$ cat src/rtl/mem_access_arbiter_pkg.sv
// Shared definitions for the memory access arbiter.
//   arb_state_e  : sequencer states (IDLE, ACCESS, RDWAIT)
//   ARB_*        : default parameter values for the top level
//   wrap_inc     : increment with wrap at n, used for the round-robin pointer
package mem_access_arbiter_pkg;

  typedef enum logic [1:0] {
    ST_IDLE   = 2'd0,
    ST_ACCESS = 2'd1,
    ST_RDWAIT = 2'd2
  } arb_state_e;

  localparam int ARB_NREQ   = 4;
  localparam int ARB_ADDR_W = 10;
  localparam int ARB_DATA_W = 4;

  function automatic int wrap_inc(input int v, input int n);
    return (v + 1 >= n) ? 0 : v + 1;
  endfunction

endpackage

$ cat src/rtl/mem_access_arbiter_rr_pick.sv
// Round-robin winner selection (purely combinational).
//   req     : request vector
//   ptr     : index holding highest priority this round
//   winner  : one-hot winner (all zero when req is zero)
//   win_idx : binary index of the winner (0 when req is zero)
// The search starts at ptr and walks upward, wrapping at NREQ.
module rr_pick #(
  parameter int NREQ  = 4,
  parameter int IDX_W = 2
) (
  input  logic [NREQ-1:0]  req,
  input  logic [IDX_W-1:0] ptr,
  output logic [NREQ-1:0]  winner,
  output logic [IDX_W-1:0] win_idx
);

  int   j;
  logic found;

  always_comb begin
    winner  = '0;
    win_idx = '0;
    found   = 1'b0;
    j       = 0;
    for (int k = 0; k < NREQ; k++) begin
      j = int'(ptr) + k;
      if (j >= NREQ) j = j - NREQ;
      if (!found && req[j]) begin
        found     = 1'b1;
        winner[j] = 1'b1;
        win_idx   = IDX_W'(j);
      end
    end
  end

endmodule

$ cat src/rtl/mem_access_arbiter.sv
// Round-robin arbiter/sequencer in front of a single-port sync-read array.
//   clk, rst   : clock, asynchronous active-high reset
//   req/we     : per-requester request and write flag (req held until gnt)
//   addr/wdata : per-requester operands, packed requester-major
//   gnt        : one-cycle one-hot grant, coincides with the array access
//   rvalid     : one-cycle one-hot read-data-valid, the cycle after a read grant
//   rdata      : read data, meaningful while rvalid is non-zero
//   mem_*      : array port; mem_rdata returns one cycle after a read access
//
// Handshake: a requester raises req with its operands and holds them until
// its gnt bit pulses. Operands are taken only when the sequencer leaves IDLE;
// after that the access completes regardless of req. req still high in the
// cycle after gnt is treated as a fresh request.
//
// Sequence: IDLE (arbitrate, capture) -> ACCESS (gnt + array strobe)
//           -> RDWAIT (reads only: rvalid) -> IDLE.
module mem_access_arbiter
  import mem_access_arbiter_pkg::*;
#(
  parameter int NREQ   = ARB_NREQ,
  parameter int ADDR_W = ARB_ADDR_W,
  parameter int DATA_W = ARB_DATA_W
) (
  input  logic                   clk,
  input  logic                   rst,
  input  logic [NREQ-1:0]        req,
  input  logic [NREQ-1:0]        we,
  input  logic [NREQ*ADDR_W-1:0] addr,
  input  logic [NREQ*DATA_W-1:0] wdata,
  output logic [NREQ-1:0]        gnt,
  output logic [NREQ-1:0]        rvalid,
  output logic [DATA_W-1:0]      rdata,
  output logic                   mem_en,
  output logic                   mem_we,
  output logic [ADDR_W-1:0]      mem_addr,
  output logic [DATA_W-1:0]      mem_wdata,
  input  logic [DATA_W-1:0]      mem_rdata
);

  localparam int IDX_W = (NREQ > 1) ? $clog2(NREQ) : 1;

  arb_state_e       state;
  logic [IDX_W-1:0] ptr;
  logic [IDX_W-1:0] cur_idx;
  logic             cur_we;
  logic [DATA_W-1:0] rdata_hold;

  logic [NREQ-1:0]  win_oh;
  logic [IDX_W-1:0] win_idx;

  rr_pick #(
    .NREQ  (NREQ),
    .IDX_W (IDX_W)
  ) u_rr_pick (
    .req     (req),
    .ptr     (ptr),
    .winner  (win_oh),
    .win_idx (win_idx)
  );

  // The array returns read data during RDWAIT itself, so rdata is passed
  // straight through in that state and otherwise shows the registered copy
  // taken at the end of the last RDWAIT. Reset clears both paths at once.
  assign rdata = (state == ST_RDWAIT) ? mem_rdata : rdata_hold;

  always_ff @(posedge clk or posedge rst) begin
    if (rst) begin
      state      <= ST_IDLE;
      ptr        <= '0;
      cur_idx    <= '0;
      cur_we     <= 1'b0;
      gnt        <= '0;
      rvalid     <= '0;
      mem_en     <= 1'b0;
      mem_we     <= 1'b0;
      mem_addr   <= '0;
      mem_wdata  <= '0;
      rdata_hold <= '0;
    end else begin
      case (state)
        ST_IDLE: begin
          if (|req) begin
            // Outputs for the ACCESS cycle are loaded here so they are
            // registered and appear exactly one cycle after sampling.
            state     <= ST_ACCESS;
            cur_idx   <= win_idx;
            cur_we    <= we[win_idx];
            gnt       <= win_oh;
            mem_en    <= 1'b1;
            mem_we    <= we[win_idx];
            mem_addr  <= addr[win_idx*ADDR_W +: ADDR_W];
            mem_wdata <= wdata[win_idx*DATA_W +: DATA_W];
          end
        end
        ST_ACCESS: begin
          gnt    <= '0;
          mem_en <= 1'b0;
          mem_we <= 1'b0;
          // The requester just served drops to lowest priority.
          ptr    <= IDX_W'(wrap_inc(int'(cur_idx), NREQ));
          if (cur_we) begin
            state <= ST_IDLE;
          end else begin
            state  <= ST_RDWAIT;
            rvalid <= gnt;  // gnt still holds the winner's one-hot here
          end
        end
        ST_RDWAIT: begin
          rvalid     <= '0;
          rdata_hold <= mem_rdata;
          state      <= ST_IDLE;
        end
        default: state <= ST_IDLE;
      endcase
    end
  end

endmodule

$ cat config.mk
export PLATFORM = ihp-sg13g2
export DESIGN_NAME = mem_access_arbiter
export DESIGN_NICKNAME = d
export VERILOG_FILES = /design/src/rtl/mem_access_arbiter_pkg.sv /design/src/rtl/mem_access_arbiter_rr_pick.sv /design/src/rtl/mem_access_arbiter.sv
export SDC_FILE = /design/constraint.sdc
export NUM_CORES = 1
export LEC_CHECK = 0
export BUFFER_PORTS_ARGS = -buffer_cell sg13g2_buf_4
export CAP_MARGIN = 15
export CORE_MARGIN = 24
export CORE_UTILIZATION = 29
export CTS_CLUSTER_SIZE = 5
export DETAILED_ROUTE_END_ITERATION = 8
export PLACE_DENSITY = 0.63
export RECOVER_POWER = 100
export SYNTH_ARGS = -nofsm -noshare
export SYNTH_HDL_FRONTEND = slang
export SYNTH_SLANG_ARGS = --single-unit
$ cat constraint.sdc
create_clock -name clk -period 1.6 [get_ports clk]
set_clock_uncertainty 0.2 [all_clocks]
set_input_delay 0.16 -clock clk [delete_from_list [all_inputs] [get_ports clk]]
set_output_delay 0.16 -clock clk [all_outputs]
set_load 0.02 [all_outputs]
==> impl_metrics.toml, run 1 <==
[outcome]
status = "complete, no violations"

[drt]
num_vias = 1845
firstDrtPassIters = 4
drt_iter0_drc = 77
post-route-drc-count = 0
wl_um = 9620
routed_via_density = 5.43
postRouteAntennaNets = 0
drt-wirelength-per-cell_um = 28.3

[sta]
slew_headroom_pct = 90.8
tns_ps = 0
whs_ps = 24.1
hold_viol = 0
drv_slew = 0
worst_slew_pin_slew_ps = 231
period_minus_slack_ps = 1460
fmax_mhz = 686
period_share_pct = 91.1
drv_fanout = 0
rsz0062_at_grt = "false"
setup_viol_count_final = 0

[setup_path]
crit_fanout = 8
path_buf_inv = 2
slowest_stage = "dfrbpq_2"
crit_required_ps = 1510
critPathTopFamily = "buffers and inverters"
endpoint_kind = "flip-flop"
crit_type = "reg2reg"
start_kind = "flip-flop"
crit_chain = "nand2b_1 > a21oi_1 > a221oi_1 > buf_4 > buf_2 > mux2_1 > a22oi_1 > o21ai_1"
max_stage_delay_ps = 220
worstPathArrival_ps = 1370

[yosys]
yosysWarnings = 1
ys_ff_latch = 35
postSynthAreaPerCell_um2 = 17.3
synthFlopType = "dfrbpq_1"
netlist_area_um2 = 3670
yosysSeqAreaShare_pct = 46.8
synthDistinctLibCells = 27
syn_nets = 282
synthCells = 212

[worst_hold_path]
worstHoldPathType = "in2reg"

[power_and_ir_drop]
powerDensity_nw_per_um2 = 784
p_leak_nw = 482
peakVddDrop_mv = 7.39

[cells_and_area]
final_cells = 340
drive_gt1_share_pct = 25.9
fillCellCount = 772
final_common_cell = "buf_4"
num-nets-final = 407
areaGrowthSynthToFinish_pct = 39.8
diodes = 0
layout_common_cells = "buf_4 (78), buf_1 (45), inv_1 (36)"

[clock_network]
ctsHtreeMaxLevel = 3
postCtsSetupBuffers = 0
clockRootBuffer = "buf_4"
clk_path_buf_depth = 2
clkLatencyLatePin_ps = 220
cts_buffers = 9
cts_tree = "built"
clock-sinks = 35
clk_pin_slew_ps = 40

[floorplan]
fp.dieH_um = 160
core.rowCount = 29
core_area_um2 = 12300
io_pins = 98
dieArea_um2 = 25700
taps = 0
die-width_um = 160
start_util_pct = 29.8

[grt]
antenna_found_initial = 0
grtUsageTotal_pct = 5.14
grt_pass1_wl_um = 14500
grt_pass1_vias = 2033
grt_max_degree = 9
grt_overflow = 0

[placed_design]
routabilityCongestion = 0.559
placed_cells = 319
dp_hpwl_um = 8120
port_buffers = 97

[run]
maxCapViolCount = 0
## worst paths after layout
path	start	end	slack [ps]	depth (start not counted)
worst max-delay path	ptr[1]	mem_wdata[2]	140	8
worst min-delay path	addr[11]	mem_addr[1]	20	4
worst max register to register	ptr[1]	mem_wdata[2]	140	8
worst min register to register	cur_we	state[1]	90	1
max in group asynchronous	rst	gnt[2]	610	4
min in group asynchronous	rst	rdata_hold[2]	180	2
## sequential cells by signal, indices dropped and copies added, names as in the netlist
name,cells
mem_addr,10
gnt,4
mem_wdata,4
rdata_hold,4
rvalid,4
cur_idx,2
ptr,2
state,2
cur_we,1
mem_en,1
mem_we,1
## worst reg2reg max path: stages, from the launching register on
cell and delay (ps):
dfrbpq_2 220, nand2b_1 90, a21oi_1 60, a221oi_1 100, buf_4 170, buf_2 150, mux2_1 190, a22oi_1 100
o21ai_1 50
## layer usage
metal   global-route usage, %  wire (µm)  vias to the layer above
Metal2                   12.6       5180                      806
Metal4                      0         91                        0
Metal1                      -          -                     1016
Metal5                      0          0                        -
Metal3                   8.42       4350                       23
## synthesized netlist by cell type, types with 2 or more instances
| master | number | area share [%] |
|---|---|---|
| buf_2 | 2 | 0.50 |
| mux2_1 | 35 | 17 |
| nand2b_1 | 7 | 1.7 |
| nor2_2 | 2 | 0.59 |
| a22oi_1 | 20 | 5.9 |
| nand2_1 | 6 | 1.2 |
| buf_8 | 4 | 2.6 |
| a21o_1 | 2 | 0.69 |
| inv_1 | 30 | 4.5 |
| nor3_2 | 3 | 1.3 |
| o21ai_1 | 27 | 6.7 |
| nor2b_1 | 7 | 1.7 |
| dfrbpq_1 | 35 | 47 |
| buf_1 | 4 | 0.79 |
| nor2_1 | 8 | 1.6 |
| a221oi_1 | 2 | 0.79 |
| a21oi_1 | 6 | 1.5 |
| buf_4 | 2 | 0.79 |
| and2_1 | 2 | 0.50 |
## layout make-up
class | count | area, µm² | share of cell area [%]
Sequential cell | 35 | 1720 | 33.5
Clock inverter | 5 | 27.2 | 0.531
Timing Repair Buffer | 126 | 1490 | 29.1
Clock buffer | 9 | 131 | 2.55
Inverter | 31 | 169 | 3.29
Multi-Input combinational cell | 134 | 1590 | 31.0
## stage by stage
step | cell area [µm²] | power [W] | utilization (%) | setup slack [ps]
after floorplan | 3670 | 0.00317 | - | 266
after global placement | 5070 | 0.00384 | 41.2 | 95.2
after detailed placement | 5070 | 0.00387 | 41.2 | 46.1
after CTS | 5340 | 0.00432 | 43.4 | 66.1
after global routing | 5120 | 0.00430 | 41.6 | 40.9
final | 5120 | 0.00402 | 41.6 | 142
## timing repair
item | in CTS | in global routing
gates resized for setup | 0 | 3
hold buffers | 7 | 0
endpoints found under the setup margin | 0 | 9
hold endpoints to repair | 7 | 0
## logic make-up (layout without fill, tap and decap cells)
family          count (synthesis)  after routing  share of synthesized area [%]
buf+inv                        43            171                           9.31
flops                          35             35                           46.8
mux                            35             35                           17.3
compound gates                 58             58                           16.0
xor+xnor                        1              1                          0.396
simple gates                   40             40                           10.2
## power by group
group          total, W  internal, W  switching [W]
Combinational   0.00165     0.000756       0.000890
Sequential      0.00195      0.00178       0.000170
Clock          0.000425     0.000215       0.000209
Total           0.00402      0.00275        0.00127
(Power assumes the default switching activity.)
==> run 2: changes to the inputs <==
Settings changed: CORE_ASPECT_RATIO set to 0.8, SLEW_MARGIN set to 40.
==> run 2 against run 1 <==
  * Worst hold slack improved by 11 ps
  * Sequential power barely moved
  * Power rose by 3.1%
  * Non-clock buffer count fell by 1
  * Combinational power rose by 7%
  * Wire length rose by 2.2%
  * Sequential cell count did not move
  * Die area rose by 0.26%
  * Critical path type is now in2reg
  * Largest power group unchanged
==> impl_metrics.toml, run 2 (same netlist as run 1, synthesis figures left out) <==
[setup_path]
start_kind = "input pin"
endpoint_kind = "flip-flop"
worstPathArrival_ps = 1460
crit_required_ps = 1500
crit_type = "in2reg"
crit_fanout = 7

[clock_network]
clk_path_buf_depth = 2
cts_tree = "built"
clkLatencyLatePin_ps = 230
ctsHtreeMaxLevel = 3
clockRootBuffer = "buf_4"
clk_pin_slew_ps = 40
cts_buffers = 9
clock-sinks = 35

[grt]
grt_overflow = 0
grt_pass1_vias = 2176
grtUsageTotal_pct = 5.24
antenna_found_initial = 0
grt_pass1_wl_um = 14700
grt_max_degree = 9

[cells_and_area]
areaGrowthSynthToFinish_pct = 42.2
largest-register = "mem_addr"
layout_common_cells = "buf_4 (86), buf_1 (37), inv_1 (35), mux2_1 (35), dfrbpq_1 (35)"
fillCellCount = 718
drive_gt1_share_pct = 29.5
fin_util_pct = 44.0
diodes = 0
final_cells = 339
largest_reg_flops = 10
final_common_cell = "buf_4"
num-nets-final = 406

[placed_design]
port_buffers = 97
routabilityCongestion = 0.602
dp_hpwl_um = 8210
pre_cts_ws_ps = 60.9
placed_cells = 317

[drt]
firstDrtPassIters = 4
drt_iter0_drc = 75
post-route-drc-count = 0
num_vias = 1850
routed_via_density = 5.46
postRouteAntennaNets = 0
wl_um = 9840
drt-wirelength-per-cell_um = 29.0

[run]
maxCapViolCount = 0

[floorplan]
core_area_um2 = 11800
core.rowCount = 25
fp.dieH_um = 149
io_pins = 98
die-width_um = 174
start_util_pct = 31.0
taps = 0
dieArea_um2 = 25800

[power_and_ir_drop]
powerDensity_nw_per_um2 = 794
swShare_pct = 31.3
p_int_w = 0.00284
peakVddDrop_mv = 10.6
power_frac_clock_pct = 10.3
combPwrFrac_pct = 42.7
p_leak_nw = 452
finalPower_w = 0.00414
power_frac_seq_pct = 47.0
p_sw_w = 0.00129

[sta]
period_share_pct = 97.2
rsz0062_at_grt = "true"
drv_fanout = 0
layout_setup_ws_ps = 45.3
worst_slew_pin_slew_ps = 261
drv_slew = 0
period_minus_slack_ps = 1550
slew_headroom_pct = 89.6
setup_viol_count_final = 0
hold_viol = 0
fmax_mhz = 643

[outcome]
status = "complete, no violations"

[worst_hold_path]
worstHoldPathType = "in2reg"
-- run 2: layer usage --
metal / up-vias / wire length [µm] / GRT usage [%] / share of wire, %
Metal1: 1007 / - / - / -
Metal2: 824 / 4010 / 9.93 / 41
Metal3: 19 / 5590 / 10.6 / 57
Metal4: 0 / 232 / 0.263 / 2.4
Metal5: - / 0 / 0 / 0
-- run 2: what timing repair did --
action / CTS / global route
hold endpoints to repair: 7 / 0
hold buffers: 7 / 0
gates resized for setup: 0 / 6
setup buffers: 0 / 1
setup endpoints to repair: 0 / 15
-- run 2: cell type report --
| type | count | area [µm²] | share of cell area [%] |
|---|---|---|---|
| clock buffers | 9 | 131 | 2.51 |
| multi-input cells | 134 | 1610 | 30.9 |
| repair buffers | 125 | 1560 | 29.9 |
| clock inverters | 5 | 27.2 | 0.522 |
| flip-flops and latches | 35 | 1710 | 32.9 |
| inverters | 31 | 171 | 3.27 |
-- run 2: path summary, 6_finish.rpt --
kind	slack, ps	to	start	cells past startpoint
max	50	cur_we	req[3]	9
min	40	mem_wdata[2]	wdata[6]	4
max reg2reg	120	cur_we	ptr[1]	8
min reg2reg	90	state[1]	cur_we	1
max in group asynchronous	530	rvalid[0]	rst	4
min in group asynchronous	170	mem_we	rst	2
-- run 2: power by group through the flow --
stage / Combinational [W] / Clock (W) / Sequential (W)
after floorplan: 0.00111 / 0 / 0.00206
after global placement: 0.00190 / 0 / 0.00197
after detailed placement: 0.00193 / 0 / 0.00197
after CTS: 0.00194 / 0.000435 / 0.00197
after global routing: 0.00196 / 0.000476 / 0.00199
final: 0.00177 / 0.000425 / 0.00195
-- run 2: worst max-delay path: stages --
cell           delay (ps)
dlygate4sd3_1         350
buf_4                 100
inv_1                  60
a221oi_1              160
buf_4                 160
buf_4                 120
mux2_1                170
a22oi_1               120
o21ai_1                60
-- run 2: through the flow --
step                TNS, ps  cell area, µm²  hold slack, ps
floorplan                 0            3670            58.8
global route          -63.8            5210            29.3
finish                    0            5210            35.5
global placement          0            5090            80.5
detailed placement        0            5090            85.3
CTS                       0            5360            23.6
